### src/rtl/control_unit.sv
// control_unit: multicycle MIPS control FSM (fetch/decode/execute/mem/wb/exceptions)
// Ports: clk, reset (async, active-high); opcode/funct from IR; overflow/eq ALU flags;
// enables pcWrite..epcControl; mux selects iord, aluSrcA/B, srcWrite, srcData, pcSource;
// aluControl op; lsControl/ssControl size; excpControl cause vector; state for debug.
module control_unit (
  input  logic       clk,
  input  logic       reset,
  input  logic [5:0] opcode,
  input  logic [5:0] funct,
  input  logic       overflow,
  input  logic       eq,
  output logic       pcWrite,
  output logic       irWrite,
  output logic       regWrite,
  output logic       memWrite,
  output logic       memRegControl,
  output logic       aControl,
  output logic       bControl,
  output logic       aluOutControl,
  output logic       epcControl,
  output logic [1:0] iord,
  output logic [1:0] aluSrcA,
  output logic [1:0] aluSrcB,
  output logic [2:0] aluControl,
  output logic [2:0] srcWrite,
  output logic [3:0] srcData,
  output logic [2:0] pcSource,
  output logic [1:0] lsControl,
  output logic [1:0] ssControl,
  output logic [1:0] excpControl,
  output logic [4:0] state
);
  typedef enum logic [4:0] {
    RESET, FETCH0, FETCH1, FETCH2, DECODE, R_EXEC, R_WB, ADDI_EXEC, ADDI_WB,
    MEM_ADDR, LW0, LW1, LW2, LW3, SW0, BRANCH, JUMP, EXC0, EXC1, EXC2, EXC3, EXC4
  } state_t;
  state_t cur, nxt;
  logic excCause, nxtCause;
  logic rAdd, rSub, rAnd;
  assign rAdd = funct == 6'h20;
  assign rSub = funct == 6'h22;
  assign rAnd = funct == 6'h24;
  assign state = cur;
  // cause is captured only on entry to EXC0 so it holds through the vector fetch
  always_ff @(posedge clk or posedge reset) begin
    if (reset) begin
      cur      <= RESET;
      excCause <= 1'b0;
    end else begin
      cur <= nxt;
      if (nxt == EXC0) excCause <= nxtCause;
    end
  end
  always_comb begin
    nxt = cur;
    nxtCause = 1'b0;
    pcWrite = 1'b0;
    irWrite = 1'b0;
    regWrite = 1'b0;
    memWrite = 1'b0;
    memRegControl = 1'b0;
    aControl = 1'b0;
    bControl = 1'b0;
    aluOutControl = 1'b0;
    epcControl = 1'b0;
    iord = 2'd0;
    aluSrcA = 2'd0;
    aluSrcB = 2'd0;
    aluControl = 3'd0;
    srcWrite = 3'd0;
    srcData = 4'd0;
    pcSource = 3'd0;
    lsControl = 2'd0;
    ssControl = 2'd0;
    excpControl = 2'd0;
    case (cur)
      RESET: begin
        regWrite = 1'b1;
        srcWrite = 3'd2;
        srcData = 4'd8;
        nxt = FETCH0;
      end
      FETCH0: begin
        aluSrcB = 2'd1;
        aluControl = 3'b001;
        pcWrite = 1'b1;
        nxt = FETCH1;
      end
      FETCH1: nxt = FETCH2;
      FETCH2: begin
        irWrite = 1'b1;
        nxt = DECODE;
      end
      DECODE: begin
        aControl = 1'b1;
        bControl = 1'b1;
        aluSrcB = 2'd3;
        aluControl = 3'b001;
        aluOutControl = 1'b1;
        case (opcode)
          6'h00: nxt = R_EXEC;
          6'h08: nxt = ADDI_EXEC;
          6'h23, 6'h2B: nxt = MEM_ADDR;
          6'h04, 6'h05: nxt = BRANCH;
          6'h02: nxt = JUMP;
          default: nxt = EXC0;
        endcase
      end
      R_EXEC: begin
        aluSrcA = 2'd1;
        aluOutControl = 1'b1;
        aluControl = rAdd ? 3'b001 : rSub ? 3'b010 : rAnd ? 3'b011 : 3'b000;
        nxtCause = rAdd | rSub;
        // and never overflows; unknown funct reports invalid instruction
        nxt = (!(rAdd | rSub | rAnd) || (overflow && !rAnd)) ? EXC0 : R_WB;
      end
      R_WB: begin
        regWrite = 1'b1;
        srcWrite = 3'd1;
        nxt = FETCH0;
      end
      ADDI_EXEC, MEM_ADDR: begin
        aluSrcA = 2'd1;
        aluSrcB = 2'd2;
        aluControl = 3'b001;
        aluOutControl = 1'b1;
        nxtCause = 1'b1;
        nxt = cur == MEM_ADDR ? (opcode == 6'h23 ? LW0 : SW0) : overflow ? EXC0 : ADDI_WB;
      end
      ADDI_WB: begin
        regWrite = 1'b1;
        nxt = FETCH0;
      end
      LW0: begin
        iord = 2'd1;
        nxt = LW1;
      end
      LW1: nxt = LW2;
      LW2: begin
        memRegControl = 1'b1;
        nxt = LW3;
      end
      LW3: begin
        regWrite = 1'b1;
        srcData = 4'd1;
        nxt = FETCH0;
      end
      SW0: begin
        iord = 2'd1;
        memWrite = 1'b1;
        nxt = FETCH0;
      end
      BRANCH: begin
        aluSrcA = 2'd1;
        aluControl = 3'b111;
        pcSource = 3'd1;
        pcWrite = opcode == 6'h04 ? eq : !eq;
        nxt = FETCH0;
      end
      JUMP: begin
        pcSource = 3'd2;
        pcWrite = 1'b1;
        nxt = FETCH0;
      end
      EXC0: begin
        aluSrcB = 2'd1;
        aluControl = 3'b010;
        epcControl = 1'b1;
        nxt = EXC1;
      end
      EXC1: begin
        iord = 2'd2;
        excpControl = {1'b0, excCause};
        nxt = EXC2;
      end
      EXC2: nxt = EXC3;
      EXC3: begin
        memRegControl = 1'b1;
        nxt = EXC4;
      end
      EXC4: begin
        pcSource = 3'd5;
        lsControl = 2'd2;
        pcWrite = 1'b1;
        nxt = FETCH0;
      end
      default: nxt = RESET;
    endcase
  end
endmodule

### config.mk
export PLATFORM = asap7
export DESIGN_NAME = control_unit
export DESIGN_NICKNAME = d
export VERILOG_FILES = /design/src/rtl/control_unit.sv
export SDC_FILE = /design/constraint.sdc
export NUM_CORES = 1
export LEC_CHECK = 0
export ABC_AREA = 1
export BUFFER_PORTS_ARGS = -buffer_cell BUFx4_ASAP7_75t_R
export CORE_MARGIN = 2
export CORE_UTILIZATION = 45
export CORNER = WC
export CTS_CLUSTER_SIZE = 12
export DETAILED_ROUTE_END_ITERATION = 16
export GPL_ROUTABILITY_DRIVEN = 1
export PLACE_DENSITY = 0.76
export SETUP_SLACK_MARGIN = 40.0
export SKIP_CTS_REPAIR_TIMING = 1
export SLEW_MARGIN = 20
export SYNTH_ARGS = -nofsm -noshare
export SYNTH_HDL_FRONTEND = slang
export SYNTH_SLANG_ARGS = --single-unit
### constraint.sdc
# times in ps, capacitances in fF
create_clock -name clk -period 510 [get_ports clk]
set_input_delay 76.5 -clock clk [delete_from_list [all_inputs] [get_ports clk]]
set_output_delay 76.5 -clock clk [all_outputs]
set_load 5 [all_outputs]
### asap7_excerpts/config.mk
# From asap7/config.mk (excerpt)
# The design's config.mk overrides what is set with ?=.
export DONT_USE_CELLS          = *x1p*_ASAP7* *xp*_ASAP7*
export DONT_USE_CELLS          += SDF* ICG*
export MIN_ROUTING_LAYER       ?= M2
export MIN_CLK_ROUTING_LAYER   ?= M4
export MAX_ROUTING_LAYER       ?= M7
### asap7_excerpts/tech.lef
# From asap7/lef/asap7_tech_1x_201209.lef (excerpt)
LAYER M1
  TYPE ROUTING ;
  DIRECTION VERTICAL ;
  PITCH 0.036 ;
  WIDTH 0.018 ;
END M1
LAYER M2
  TYPE ROUTING ;
  DIRECTION HORIZONTAL ;
  WIDTH 0.018 ;
  PITCH 0.045 0.036 ;
END M2
LAYER M3
  TYPE ROUTING ;
  DIRECTION VERTICAL ;
  PITCH 0.036 ;
  WIDTH 0.018 ;
END M3
LAYER M4
  TYPE ROUTING ;
  DIRECTION HORIZONTAL ;
  PITCH 0.048 ;
  WIDTH 0.024 ;
END M4
LAYER M5
  TYPE ROUTING ;
  DIRECTION VERTICAL ;
  PITCH 0.048 ;
  WIDTH 0.024 ;
END M5
LAYER M6
  TYPE ROUTING ;
  DIRECTION HORIZONTAL ;
  PITCH 0.064 ;
  WIDTH 0.032 ;
END M6
LAYER M7
  TYPE ROUTING ;
  DIRECTION VERTICAL ;
  PITCH 0.064 ;
  WIDTH 0.032 ;
  TYPE ROUTING ;
  DIRECTION VERTICAL ;
END M7
# From asap7/lef/asap7sc7p5t_28_R_1x_220121a.lef (excerpt)
SITE asap7sc7p5t
  CLASS CORE ;
  SIZE 0.054 BY 0.270 ;
END asap7sc7p5t
### asap7_excerpts/setRC.tcl
# From asap7/setRC.tcl (excerpt)
# Resistance in kohm and capacitance in fF, per um of wire. Final timing uses extracted values instead.
set_layer_rc -layer M2 -resistance 4.62311E-02 -capacitance 1.84542E-01
set_layer_rc -layer M3 -resistance 3.63251E-02 -capacitance 1.53955E-01
set_layer_rc -layer M4 -resistance 2.03083E-02 -capacitance 1.89434E-01
set_layer_rc -layer M5 -resistance 1.93005E-02 -capacitance 1.71593E-01
set_layer_rc -layer M6 -resistance 1.18619E-02 -capacitance 1.76146E-01
set_layer_rc -layer M7 -resistance 1.25311E-02 -capacitance 1.47030E-01
set_wire_rc -signal -resistance 3.23151E-02 -capacitance 1.73323E-01
set_wire_rc -clock -resistance 5.13971E-02 -capacitance 1.44549E-01
### asap7_excerpts/cells.lib
/* Parts of the Liberty data used for synthesis and timing (excerpt, values as in the source).
   Cells: for some kinds of gate, the type with the most instances after synthesis (run 1). It also
   covers part of the worst setup path after synthesis (run 1). Some of that path's arcs have their
   delay table, with only the index points near the path's slews and loads. All files have the units
   and conditions of the first. Other cells, attributes and tables are omitted. */
/* asap7/lib/NLDM/asap7sc7p5t_INVBUF_RVT_SS_nldm_220122.lib.gz */
library (asap7sc7p5t_INVBUF_RVT_SS_nldm_211120) {
  delay_model : table_lookup;
  capacitive_load_unit (1,ff);
  leakage_power_unit : "1pW";
  time_unit : "1ps";
  voltage_unit : "1V";
  nom_temperature : 100;
  nom_voltage : 0.63;
  operating_conditions (PVT_0P63V_100C) {
    process : 1;
    temperature : 100;
    voltage : 0.63;
  }
  lu_table_template (delay_template_7x7_x1) {
    variable_1 : input_net_transition;
    variable_2 : total_output_net_capacitance;
  }
  cell (BUFx2_ASAP7_75t_R) {
    area : 0.0729;
    leakage_power () {
      value : 1885.9;
    }
    pin (Y) {
      direction : output;
      function : "A";
    }
    pin (A) {
      direction : input;
      capacitance : 0.5065;
    }
  }
  cell (INVx1_ASAP7_75t_R) {
    area : 0.04374;
    leakage_power () {
      value : 707.158;
    }
    pin (Y) {
      direction : output;
      function : "!A";
    }
    pin (A) {
      direction : input;
      capacitance : 0.578766;
    }
  }
  cell (INVx3_ASAP7_75t_R) {
    area : 0.0729;
    pin (Y) {
      direction : output;
      function : "!A";
      timing () {
        related_pin : "A";
        timing_sense : negative_unate;
        timing_type : combinational;
        cell_rise (delay_template_7x7_x1) {
          index_1 ("40, 80");
          index_2 ("1.44, 2.88, 5.76");
          values ( \
            "16.6741, 22.0196, 30.0672", \
            "21.7425, 29.1648, 40.5314" \
          );
        }
      }
    }
    pin (A) {
      direction : input;
      capacitance : 1.64217;
    }
  }
  cell (INVx4_ASAP7_75t_R) {
    area : 0.08748;
    pin (Y) {
      direction : output;
      function : "!A";
      timing () {
        related_pin : "A";
        timing_sense : negative_unate;
        timing_type : combinational;
        cell_fall (delay_template_7x7_x1) {
          index_1 ("40, 80, 160");
          index_2 ("2.88, 5.76, 11.52");
          values ( \
            "17.1784, 22.9865, 31.6428", \
            "23.169, 31.2518, 43.417", \
            "31.1597, 42.3885, 59.3723" \
          );
        }
      }
    }
    pin (A) {
      direction : input;
      capacitance : 2.17094;
    }
  }
}
/* asap7/lib/NLDM/asap7sc7p5t_SEQ_RVT_SS_nldm_220123.lib */
library (asap7sc7p5t_SEQ_RVT_SS_nldm_220123) {
  lu_table_template (delay_template_7x7) {
    variable_1 : input_net_transition;
    variable_2 : total_output_net_capacitance;
  }
  cell (DFFASRHQNx1_ASAP7_75t_R) {
    area : 0.37908;
    pin (QN) {
      direction : output;
      function : "IQN";
      timing () {
        related_pin : "CLK";
        timing_sense : non_unate;
        timing_type : rising_edge;
        cell_rise (delay_template_7x7) {
          index_1 ("5, 10");
          index_2 ("5.76, 11.52");
          values ( \
            "119.339, 158.132", \
            "121.191, 159.987" \
          );
        }
      }
    }
    pin (CLK) {
      direction : input;
      capacitance : 0.433982;
    }
    pin (D) {
      direction : input;
      capacitance : 0.527811;
    }
    pin (RESETN) {
      direction : input;
      capacitance : 0.704025;
    }
    pin (SETN) {
      direction : input;
      capacitance : 1.02641;
    }
    ff (IQN,IQNN) {
      clear : "!SETN";
      clocked_on : "CLK";
      next_state : "!D";
      preset : "!RESETN";
    }
  }
}
/* asap7/lib/NLDM/asap7sc7p5t_SIMPLE_RVT_SS_nldm_211120.lib.gz */
library (asap7sc7p5t_SIMPLE_RVT_SS_nldm_211120) {
  lu_table_template (delay_template_7x7_x1) {
    variable_1 : input_net_transition;
    variable_2 : total_output_net_capacitance;
  }
  cell (AND3x2_ASAP7_75t_R) {
    area : 0.10206;
    pin (Y) {
      direction : output;
      function : "(A * B * C)";
      timing () {
        related_pin : "C";
        timing_sense : positive_unate;
        timing_type : combinational;
        cell_rise (delay_template_7x7_x1) {
          index_1 ("10, 20, 40, 80");
          index_2 ("1.44, 2.88");
          values ( \
            "42.6967, 49.3225", \
            "44.7684, 51.4141", \
            "48.6515, 55.1477", \
            "55.4782, 62.2038" \
          );
        }
      }
    }
    pin (A) {
      direction : input;
      capacitance : 0.548068;
    }
    pin (B) {
      direction : input;
      capacitance : 0.509482;
    }
    pin (C) {
      direction : input;
      capacitance : 0.542222;
    }
  }
  cell (NAND2x1_ASAP7_75t_R) {
    area : 0.08748;
    leakage_power () {
      value : 1019.9;
    }
    pin (Y) {
      direction : output;
      function : "(!A) + (!B)";
    }
    pin (A) {
      direction : input;
      capacitance : 0.924899;
    }
    pin (B) {
      direction : input;
      capacitance : 0.924444;
    }
  }
  cell (NAND3x2_ASAP7_75t_R) {
    area : 0.2916;
    pin (Y) {
      direction : output;
      function : "(!A) + (!B) + (!C)";
      timing () {
        related_pin : "A";
        timing_sense : negative_unate;
        timing_type : combinational;
        cell_rise (delay_template_7x7_x1) {
          index_1 ("20, 40, 80");
          index_2 ("2.88, 5.76");
          values ( \
            "24.8414, 34.5665", \
            "31.8932, 41.5357", \
            "42.4846, 55.3543" \
          );
        }
      }
    }
    pin (A) {
      direction : input;
      capacitance : 2.46724;
    }
    pin (B) {
      direction : input;
      capacitance : 2.40927;
    }
    pin (C) {
      direction : input;
      capacitance : 2.20627;
    }
  }
  cell (NOR2x1_ASAP7_75t_R) {
    area : 0.08748;
    leakage_power () {
      value : 1352.53;
    }
    pin (Y) {
      direction : output;
      function : "(!A * !B)";
    }
    pin (A) {
      direction : input;
      capacitance : 0.940205;
    }
    pin (B) {
      direction : input;
      capacitance : 0.955654;
    }
  }
  cell (NOR2x2_ASAP7_75t_R) {
    area : 0.1458;
    pin (Y) {
      direction : output;
      function : "(!A * !B)";
      timing () {
        related_pin : "B";
        timing_sense : negative_unate;
        timing_type : combinational;
        cell_fall (delay_template_7x7_x1) {
          index_1 ("40, 80, 160");
          index_2 ("5.76, 11.52");
          values ( \
            "34.0992, 48.1849", \
            "46.5631, 63.4651", \
            "64.3616, 87.7314" \
          );
        }
      }
    }
    pin (A) {
      direction : input;
      capacitance : 1.81013;
    }
    pin (B) {
      direction : input;
      capacitance : 1.92722;
    }
  }
  cell (OR3x1_ASAP7_75t_R) {
    area : 0.08748;
    leakage_power () {
      value : 1201.74;
    }
    pin (Y) {
      direction : output;
      function : "(A) + (B) + (C)";
      timing () {
        related_pin : "A";
        timing_sense : positive_unate;
        timing_type : combinational;
        cell_fall (delay_template_7x7_x1) {
          index_1 ("20, 40");
          index_2 ("2.88, 5.76, 11.52");
          values ( \
            "57.772, 73.2835, 101.901", \
            "63.2867, 78.7947, 107.433" \
          );
        }
      }
    }
    pin (A) {
      direction : input;
      capacitance : 0.549179;
    }
    pin (B) {
      direction : input;
      capacitance : 0.510903;
    }
    pin (C) {
      direction : input;
      capacitance : 0.511424;
    }
  }
}
# Cells and area after synthesis (run 1), for the excerpt's cell types

Instances and area:

| cell type        | number | area of all instances (sq um) |
|---|---|---|
| NAND2x1          | 21     | 1.837 |
| NOR2x1           | 21     | 1.837 |
| INVx1            | 20     | 0.875 |
| BUFx2            | 11     | 0.802 |
| OR3x1            | 8      | 0.700 |
| DFFASRHQNx1      | 6      | 2.274 |
| NOR2x2           | 5      | 0.729 |
| NAND3x2          | 3      | 0.875 |
| INVx3            | 2      | 0.146 |
| AND3x2           | 1      | 0.102 |
| INVx4            | 1      | 0.087 |
| other types (21) | 56     | 6.094 |
| all cells        | 155    | 16.359 |

# Cell delays on the worst setup path before layout (run 1)

Ideal clock, no wire load.

Kind: reg2out
Clock arrival at the launching flip-flop: 0.0 ps

Arc by arc:

| cell type   | arc     | edge in and out | input transition (ps) | fanout | output load (fF) | arc delay (ps) |
|---|---|---|---|---|---|---|
| DFFASRHQNx1 | CLK->QN | rise->rise      | 0.0                   | 4      | 7.16             | 126.9 |
| INVx4       | A->Y    | rise->fall      | 119.6                 | 3      | 9.79             | 46.9 |
| NAND3x2     | A->Y    | fall->rise      | 51.6                  | 3      | 3.99             | 39.1 |
| NOR2x2      | B->Y    | rise->fall      | 63.1                  | 5      | 8.52             | 48.8 |
| INVx3       | A->Y    | fall->rise      | 65.5                  | 5      | 4.56             | 32.5 |
| AND3x2      | C->Y    | rise->rise      | 39.1                  | 2      | 2.03             | 51.2 |
| INVx2       | A->Y    | rise->fall      | 27.1                  | 2      | 5.55             | 26.0 |
| OR3x1       | A->Y    | fall->fall      | 31.9                  | 1      | 5.00             | 72.5 |

Data arrival time: 443.9 ps
Data required time: 433.5 ps
Setup slack: -10.4 ps

==> impl_metrics.tcl, run 1 <==
set metrics [dict create \
    worst_pin_slew_ps 92.2 \
    period_share 1.02 \
    clkTransAtPathRegs_ps 19 \
    yosys_register_bits 6 \
    async_flop_share 1.00 \
    yosys.area.top_type "DFFASRHQNx1" \
    syn_avg_cell_area_um2 0.106 \
    switching_share 0.530 \
    finalSetupViolCount 1 \
    wl_per_cell_um 1.73 \
    clock_latency_ps 51 \
    dpl.hpwl_um 408 \
    die_area_um2 101 \
    regToRegSetupSlack_ps 49 \
    rsz0062_at_grt "yes" \
    ys.flop_type "DFFASRHQNx1" \
    clock_sinks 6 \
    fin_util 0.759 \
    cap_viol_max_count 0 \
    critPathMaxStageDelay_ps 122 \
    route.detailed.drc 0 \
    ys_seq_area_frac 0.139 \
    critical_path.cell_chain "NAND2x2 > INVx2 > NAND2x2 > NOR2x1 > INVx1 > AND3x4 > INVx4 > OR3x2 > BUFx6f" \
    nets 252 \
    p_per_area_nw_per_um2 9030 \
    r2r-end "excCause$_DFFE_PP0P_" \
    power_frac_comb 0.868 \
    drt-m2-wl_um 157 \
    placementRows 21 \
    run_status "finished, violations left" \
    reg2reg_from "state[2]$_DFF_PP0_" \
    coreArea_um2 33.7 \
    slew_headroom 0.712 \
    wl_m4_um 41 \
    wl_m3_um 253 \
    arrival_ps 443 \
    period_needed_ps 520 \
    dpl_worst_slack_ps 22.3 \
    die_w_um 10.0 \
    cts_buffers 3 \
    irDropWorstVdd_v 0.00349 \
    cp.required_ps 434 \
    path_max_fanout 3 \
    portBuffers 46 \
    slew_violations 0 \
    hp-class "in -> async" \
    syn_area_um2 16.4 \
    slowest_stage "DFFASRHQNx1" \
    yosysWarnings 1 \
    cp-end-kind "output pin" \
    root_buffer "BUFx2" \
    die_h_um 10.0 \
    yosys-top-cells-area "DFFASRHQNx1 14%, NAND2x1 11%, NOR2x1 11%" \
    cts_htree_levels 1 \
    worst_setup_path_start_kind "register" \
    num_antenna_cells 0 \
    seq_power_share 0.097 \
    violations "setup timing" \
    p_switching_uw 122 \
    crit_type "reg -> out" \
    syn_inst 155 \
    fmax_mhz 1920 \
    cpMostUsedCell "NAND2x2" \
    io_pins 55 \
    track_usage 0.0526 \
    finClkSkew_ps 2.85 \
    tritoncts "built" \
    synth.distinct_cells 32 \
    internal_power_uw 108 \
    r2r_cells 11 \
    hold_viol 0 \
    drive_gt1_frac 0.547 \
    wl_um 477 \
    vias_per_cell 5.58 \
    drtAntennaViolNets 0 \
    synth_common_cells "21 x NAND2x1, 21 x NOR2x1, 20 x INVx1" \
    leakage_nw 396 \
    grt_overflow 0 \
    area_delta_synth_final_pct 56.2 \
    drtIter0Drc 10 \
    place_congestion 0.526 \
    first_pass_iters 3 \
    grt_max_degree 7 \
    grt_pass1_wl_um 692 \
    clkPwrFrac 0.036 \
    finalPower_uw 231 \
    start_util 0.486 \
    cts_max_path_buffers 2 \
    layout_setup_ws_ps -9.80 \
    num_vias 1540 \
    grt_pass1_vias 1432 \
    fin_tns_setup_ps -9.80 \
    synth_top_area_frac 0.139 \
]
==> sequential cells by signal (all words and copies together) (netlist names) <==
| name | cells |
|---|---|
| excCause | 1 |
| state | 5 |
==> per-stage QoR <==
| stage | hold slack [ps] | cell area (um2) | instances |
|---|---|---|---|
| after floorplan | 67.5 | 17.0 | 167 |
| after global placement | 106 | 22.9 | 256 |
| after detailed placement | 108 | 22.9 | 256 |
| after CTS | 52.1 | 23.2 | 259 |
| after global routing | 53.4 | 25.6 | 276 |
| final | 50.7 | 25.6 | 276 |
==> cell usage in the layout, fill, tap and decap left out, drive strengths merged, types with 2 or more instances in the layout <==
master | netlist | final
AND3 | 7 | 7
TIEHI | 1 | 6
BUF | 12 | 79
NAND3 | 4 | 4
OAI21 | 6 | 6
NOR3 | 2 | 2
OA21 | 3 | 3
AO21 | 3 | 3
OR4 | 2 | 2
AND2 | 6 | 6
OR3 | 8 | 8
AOI21 | 6 | 6
DFFASRHQN | 6 | 6
INV | 31 | 31
NAND2 | 25 | 25
TIELO | 1 | 8
NOR2 | 26 | 26
==> logic make-up after synthesis <==
| logic type | count (synthesis) | share of synthesized area |
|---|---|---|
| buffers and inverters | 43 | 0.158 |
| xor gates and xnor gates | 1 | 0.00980 |
| AOI/OAI and AO/OA | 21 | 0.147 |
| DFF | 6 | 0.139 |
| and+or+nand+nor | 82 | 0.541 |
| other | 2 | 0.00535 |
==> metal layers <==
| layer | vias to the layer above | global-route usage | share of wire |
|---|---|---|---|
| M1 | 613 | - | - |
| M2 | 803 | 0.0971 | 0.33 |
| M3 | 92 | 0.122 | 0.53 |
| M4 | 32 | 0.0162 | 0.086 |
| M5 | 0 | 0.0175 | 0.050 |
| M6 | 0 | 0 | 0 |
| M7 | - | 0 | 0 |
==> power by group through the flow <==
stage          clock network, mW  logic [mW]  registers (mW)
2_1_floorplan                  0       0.123          0.0239
3_3_place_gp                   0       0.171          0.0233
3_5_place_dp                   0       0.172          0.0234
4_1_cts                  0.00817       0.172          0.0232
5_1_grt                  0.00834       0.208          0.0227
6_report                 0.00819       0.200          0.0223
==> worst max path at each step <==
stage                       start       endpoint  slack [ps]  cells past startpoint
3_5_place_dp   state[3]$_DFF_PP0_  aluControl[0]          22                      8
4_1_cts        state[3]$_DFF_PP0_  aluControl[0]         -36                      8
5_1_grt        state[2]$_DFF_PP0_  aluControl[0]         -19                      9
2_1_floorplan  state[2]$_DFF_PP0_  aluControl[0]          -3                      7
3_3_place_gp   state[2]$_DFF_PP0_  aluControl[0]          26                      9
6_report       state[2]$_DFF_PP0_  aluControl[0]         -10                      9
==> worst max-delay path, delay by kind of cell, from the launching register on <==
family        cells  cell delay (ps)
simple gates      5              180
flops             1              122
buf+inv           4               89
==> layout make-up <==
type | instances | area, um2
fill | 196 | 8.12
timing repair buffer | 76 | 7.57
tie | 14 | 0.612
sequential | 6 | 2.27
multi-input combinational | 104 | 11.9
tap | 42 | 1.22
clock buffer | 3 | 0.219
inverter | 31 | 1.78
Note: power is estimated with default switching activity, not from simulation.
==> inputs of run 2 (changes only) <==
--- a/config.mk
+++ b/config.mk
@@ -5,7 +5,6 @@
 export SDC_FILE = /design/constraint.sdc
 export NUM_CORES = 1
 export LEC_CHECK = 0
-export ABC_AREA = 1
 export BUFFER_PORTS_ARGS = -buffer_cell BUFx4_ASAP7_75t_R
 export CORE_MARGIN = 2
 export CORE_UTILIZATION = 45
@@ -13,7 +12,7 @@
 export CTS_CLUSTER_SIZE = 12
 export DETAILED_ROUTE_END_ITERATION = 16
 export GPL_ROUTABILITY_DRIVEN = 1
-export PLACE_DENSITY = 0.76
+export PLACE_DENSITY = 0.77
 export SETUP_SLACK_MARGIN = 40.0
 export SKIP_CTS_REPAIR_TIMING = 1
 export SLEW_MARGIN = 20
==> run 2 against run 1 <==
Compared with the run above:
- the run still ends with setup timing unresolved
- synthesized cell count is 11% lower
- area after synthesis is 7.1% lower
- sequential share of layout area is 0.83 points higher
- final area is 8.5% lower
- routed wire length is 1.9% lower
- critical endpoint unchanged
==> impl_metrics.tcl, run 2 <==
set metrics [dict create \
    run_status "finished, violations left" \
    violations "setup timing" \
    synth_top_area_frac 0.150 \
    grt_max_degree 19 \
    clock_latency_ps 51 \
    async_flop_share 1.00 \
    finClkSkew_ps 2.58 \
    leakage_nw 389 \
    slowest_stage "DFFASRHQNx1" \
    grt_pass1_vias 1291 \
    fin_util 0.757 \
    ys.flop_type "DFFASRHQNx1" \
    cp.required_ps 434 \
    drt-m2-wl_um 159 \
    wl_um 468 \
    drtAntennaViolNets 0 \
    cap_viol_max_count 0 \
    nets 227 \
    power_frac_comb 0.864 \
    path_delay_family "simple AND/OR/NAND/NOR gates" \
    die_area_um2 96.2 \
    p_per_area_nw_per_um2 9700 \
    arrival_ps 440 \
    largest_register_ffs 5 \
    synth_common_cells "16 x BUFx2, 12 x INVx1, 11 x AND3x1" \
    cp-end-kind "output pin" \
    yosysWarnings 1 \
    finalSetupViolCount 1 \
    coreArea_um2 30.9 \
    cts_max_path_buffers 2 \
    period_needed_ps 517 \
    syn_inst 138 \
    tritoncts "built" \
    final_cell_mix "37 x BUFx4, 21 x BUFx2, 15 x BUFx6f" \
    wl_m3_um 241 \
    cp_num_buf_inv 3 \
    root_buffer "BUFx2" \
    syn_area_um2 15.2 \
    drive_gt1_frac 0.593 \
    grt_pass1_wl_um 664 \
    io_pins 55 \
    critical_path.cell_chain "BUFx3 > INVx3 > AND2x2 > OA21x2 > OR2x6 > AO21x1 > OR3x2 > BUFx6f" \
    worst_pin_slew_ps 85.3 \
    slew_violations 0 \
    dpl.hpwl_um 388 \
    yosys-top-cells-area "DFFASRHQNx1 15%, BUFx2 7.7%, AND3x1 6.3%" \
    layout_setup_ws_ps -6.94 \
    drtIter0Drc 16 \
    synth_most_common_cell "BUFx2" \
    topRoutingLayerUsed "M5" \
    area_delta_synth_final_pct 53.9 \
    worst_setup_path_start_kind "register" \
    seq_power_share 0.101 \
    hold_viol 0 \
    die_h_um 9.81 \
    clock_sinks 6 \
    internal_power_uw 122 \
    finalPower_uw 227 \
    cts_buffers 3 \
    place_congestion 0.516 \
    grt_overflow 0 \
    wl_m4_um 52 \
    placementRows 20 \
    syn_avg_cell_area_um2 0.110 \
    vias_per_cell 6.17 \
    yosys_register_bits 6 \
    track_usage 0.0519 \
    path_max_fanout 4 \
    start_util 0.491 \
    die_w_um 9.81 \
    mostFrequentLayoutCell "BUFx4" \
    wl_per_cell_um 1.88 \
    portBuffers 46 \
    critPathMaxStageDelay_ps 106 \
    switching_share 0.460 \
    slew_headroom 0.733 \
    first_pass_iters 3 \
    rsz0062_at_grt "yes" \
    ys_seq_area_frac 0.150 \
    irDropWorstVdd_v 0.00635 \
    route.detailed.drc 0 \
    hp-class "in -> async" \
    num_vias 1536 \
    period_share 1.01 \
    yosys.area.top_type "DFFASRHQNx1" \
    synth.distinct_cells 41 \
    p_switching_uw 104 \
    cts_htree_levels 1 \
    clkPwrFrac 0.036 \
    fin_tns_setup_ps -6.94 \
    crit_type "reg -> out" \
    fmax_mhz 1930 \
    clkTransAtPathRegs_ps 18 \
    num_antenna_cells 0 \
]
run 2: logic make-up (layout without fill, tap and decap cells):
family,count (synthesis),in the layout,share of synthesized area
AND/OR/NAND/NOR,58,58,0.379
other,2,14,0.00576
AO/OA/AOI/OAI,29,29,0.215
buffers and inverters,39,98,0.208
flip-flops,6,6,0.150
XOR/XNOR,4,4,0.0422
run 2: routing by layer:
metal	vias to the layer above	global-route usage
M7	-	0
M6	0	0
M5	0	0.0122
M4	28	0.0233
M3	125	0.112
M2	782	0.103
M1	601	-
run 2: per-stage QoR:
step | hold slack (ps) | instances | setup slack [ps] | area [um2]
global placement | 108 | 225 | 11.6 | 20.2
floorplan | 67.5 | 150 | 40.5 | 15.8
global route | 47.8 | 249 | -18.7 | 23.4
finish | 52.0 | 249 | -6.94 | 23.4
detailed placement | 107 | 225 | 9.15 | 20.2
CTS | 51.3 | 228 | -37.8 | 20.4
run 2: final timing paths:
path | start | to | slack (ps) | cells past startpoint
worst max register to register | state[2]$_DFF_PP0_ | excCause$_DFFE_PP0P_ | 66 | 9
max in group asynchronous | reset | excCause$_DFFE_PP0P_ | 437 | 2
worst min register to register | excCause$_DFFE_PP0P_ | excCause$_DFFE_PP0P_ | 108 | 2
worst max-delay path | state[0]$_DFF_PP0_ | aluControl[0] | -7 | 8
min in group clk | excCause$_DFFE_PP0P_ | excCause$_DFFE_PP0P_ | 108 | 2
worst min-delay path | reset | state[1]$_DFF_PP0_ | 52 | 2
run 2: power by group through the flow:
stage	sequential [mW]	clock [mW]	combinational, mW
floorplan	0.0209	0	0.133
global placement	0.0240	0	0.161
detailed placement	0.0240	0	0.162
CTS	0.0238	0.00827	0.162
global route	0.0233	0.00882	0.201
finish	0.0229	0.00808	0.196
run 2: worst reg2reg max path, stage delays in order (launching register included):
cell	delay [ps]
DFFASRHQNx1	114
BUFx6f	47
BUFx6f	30
INVx6	13
AND3x4	42
BUFx2	29
AND3x1	44
AOI221x1	35
NAND2x1	26
OA21x2	34
run 2: layout make-up:
cell class	instances	area [um2]
Timing Repair Buffer	78	8.06
Clock buffer	3	0.219
Tap cell	40	1.17
Inverter	17	1.02
Sequential cell	6	2.27
Tie cell	14	0.612
Multi-Input combinational cell	91	10.0
Fill cell	170	7.52
==> inputs of run 3 (changes only) <==
==> constraint.sdc (replaced) <==
# times in ps, capacitances in fF
create_clock -name clk -period 618 [get_ports clk]
set_input_delay 92.7 -clock clk [delete_from_list [all_inputs] [get_ports clk]]
set_output_delay 92.7 -clock clk [all_outputs]
set_load 5 [all_outputs]
==> run 3 against run 2 <==
Compared with the run above:
- the run now ends clean
- core utilization down 9.0 points
- non-clock buffer count shrank 19
- first-iteration DRC count up 25%
- sequential cell count stayed put
- worst hold slack better by 14 ps
- cell count shrank 7.6%
==> impl_metrics.tcl, run 3 (synthesis results as in run 2) <==
set metrics [dict create \
    largest_register_ffs 5 \
    grt_pass1_vias 1333 \
    dpl_worst_slack_ps 76.0 \
    grt_busiest_layer "M3" \
    cp-end-kind "output pin" \
    critical_path.cell_chain "BUFx3 > AND3x1 > OA21x2 > OR2x6 > AO21x1 > OR3x2 > BUFx4" \
    p_per_area_nw_per_um2 7870 \
    rsz0062_at_grt "no" \
    clock_sinks 6 \
    die_area_um2 96.2 \
    io_pins 55 \
    slowest_stage "DFFASRHQNx1" \
    clkTransAtPathRegs_ps 20 \
    track_usage 0.0515 \
    fin_tns_setup_ps 0 \
    cts_htree_levels 1 \
    fin_util 0.667 \
    vias_per_cell 6.26 \
    root_buffer "BUFx2" \
    hold_viol 0 \
    use_m4 0.0187 \
    die_h_um 9.81 \
    clock_latency_ps 53 \
    coreArea_um2 30.9 \
    placed_area_um2 19.9 \
    fill_cells 199 \
    grt_max_degree 12 \
    use_m2 0.100 \
    die_w_um 9.81 \
    placementRows 20 \
    grt_overflow 0 \
    leakage_nw 314 \
    grt_pass1_wl_um 666 \
    final_cell_mix "46 x BUFx4, 13 x BUFx2, 12 x INVx1" \
    path_max_fanout 4 \
    wl_um 437 \
    cts_max_path_buffers 2 \
    path_delay_family "simple AND/OR/NAND/NOR gates" \
    multi_input_area_um2 9.67 \
    dpl.cell_count 222 \
    period_share 0.917 \
    place_congestion 0.506 \
    drtAntennaViolNets 0 \
    cp.required_ps 525 \
    worst_pin_slew_ps 127 \
    finClkSkew_ps 3.62 \
    wl_per_cell_um 1.90 \
    nets 208 \
    worst_setup_path_start_kind "register" \
    seqCellArea_um2 2.27 \
    mostFrequentLayoutCell "BUFx4" \
    first_pass_iters 3 \
    cap_viol_max_count 0 \
    fmax_mhz 1760 \
    crit_type "reg -> out" \
    critPathMaxStageDelay_ps 117 \
    period_needed_ps 567 \
    portBuffers 46 \
    area_delta_synth_final_pct 35.6 \
    route.detailed.drc 0 \
    design_area_um2 20.6 \
    start_util 0.491 \
    cts_buffers 3 \
    drive_gt1_frac 0.532 \
    layout_setup_ws_ps 51.1 \
    num_vias 1440 \
    finalSetupViolCount 0 \
    slew_violations 0 \
    tritoncts "built" \
    fin_cells 230 \
    dpl.hpwl_um 383 \
    arrival_ps 474 \
    slew_headroom 0.603 \
    drtIter0Drc 20 \
    cp_num_buf_inv 2 \
    num_antenna_cells 0 \
    run_status "completed" \
    irDropWorstVdd_v 0.00493 \
    use_m3 0.111 \
    hp-class "in -> async" \
]
==> run 3: changes by cell type in the layout (fill, tap and decap cells not counted), sizes merged <==
cell	delta
BUF	-19
==> run 3: final cells by class <==
| type | instances | share of cell area |
|---|---|---|
| multi-input combinational | 91 | 0.469 |
| timing repair buffer | 59 | 0.279 |
| tap | 40 | 0.0566 |
| sequential | 6 | 0.110 |
| tie | 14 | 0.0297 |
| clock buffer | 3 | 0.0106 |
| inverter | 17 | 0.0446 |
==> run 3: power breakdown <==
| part | total, mW | leakage [nW] | internal (mW) | switching, mW |
|---|---|---|---|---|
| logic | 0.137 | 298 | 0.0646 | 0.0720 |
| clock network | 0.00683 | 2.83 | 0.00382 | 0.00301 |
| registers | 0.0184 | 13.3 | 0.0140 | 0.00436 |
==> run 3: through the flow <==
stage	total power, mW	hold WS, ps
after floorplan	0.126	83.7
after global placement	0.151	108
after detailed placement	0.152	106
after CTS	0.159	67.2
after global routing	0.168	65.5
final	0.162	66.1
==> run 3: layer usage <==
| metal | wire, um | up-vias | part of all wire |
|---|---|---|---|
| M1 | - | 563 | - |
| M2 | 152 | 750 | 0.35 |
| M3 | 221 | 93 | 0.51 |
| M4 | 40 | 34 | 0.092 |
| M5 | 23 | 0 | 0.053 |
| M6 | 0 | 0 | 0 |
| M7 | 0 | - | 0 |
==> run 3: worst reg2reg max path: stages, from the launching register on <==
cell and delay (ps):
DFFASRHQNx1 117, BUFx2 68, INVx2 35, AND2x2 40, AND3x1 55, AOI221x1 50
NAND2x1 26, OA21x2 34
==> run 3: final timing paths <==
| kind | slack, ps | endpoint | start | cells after the start |
|---|---|---|---|---|
| max | 51 | aluControl[0] | state[2]$_DFF_PP0_ | 7 |
| min in group clk | 106 | excCause$_DFFE_PP0P_ | excCause$_DFFE_PP0P_ | 2 |
| max in group asynchronous | 528 | state[2]$_DFF_PP0_ | reset | 2 |
| min reg2reg | 106 | excCause$_DFFE_PP0P_ | excCause$_DFFE_PP0P_ | 2 |
| max reg2reg | 164 | excCause$_DFFE_PP0P_ | state[2]$_DFF_PP0_ | 7 |
| min | 66 | state[4]$_DFF_PP0_ | reset | 2 |
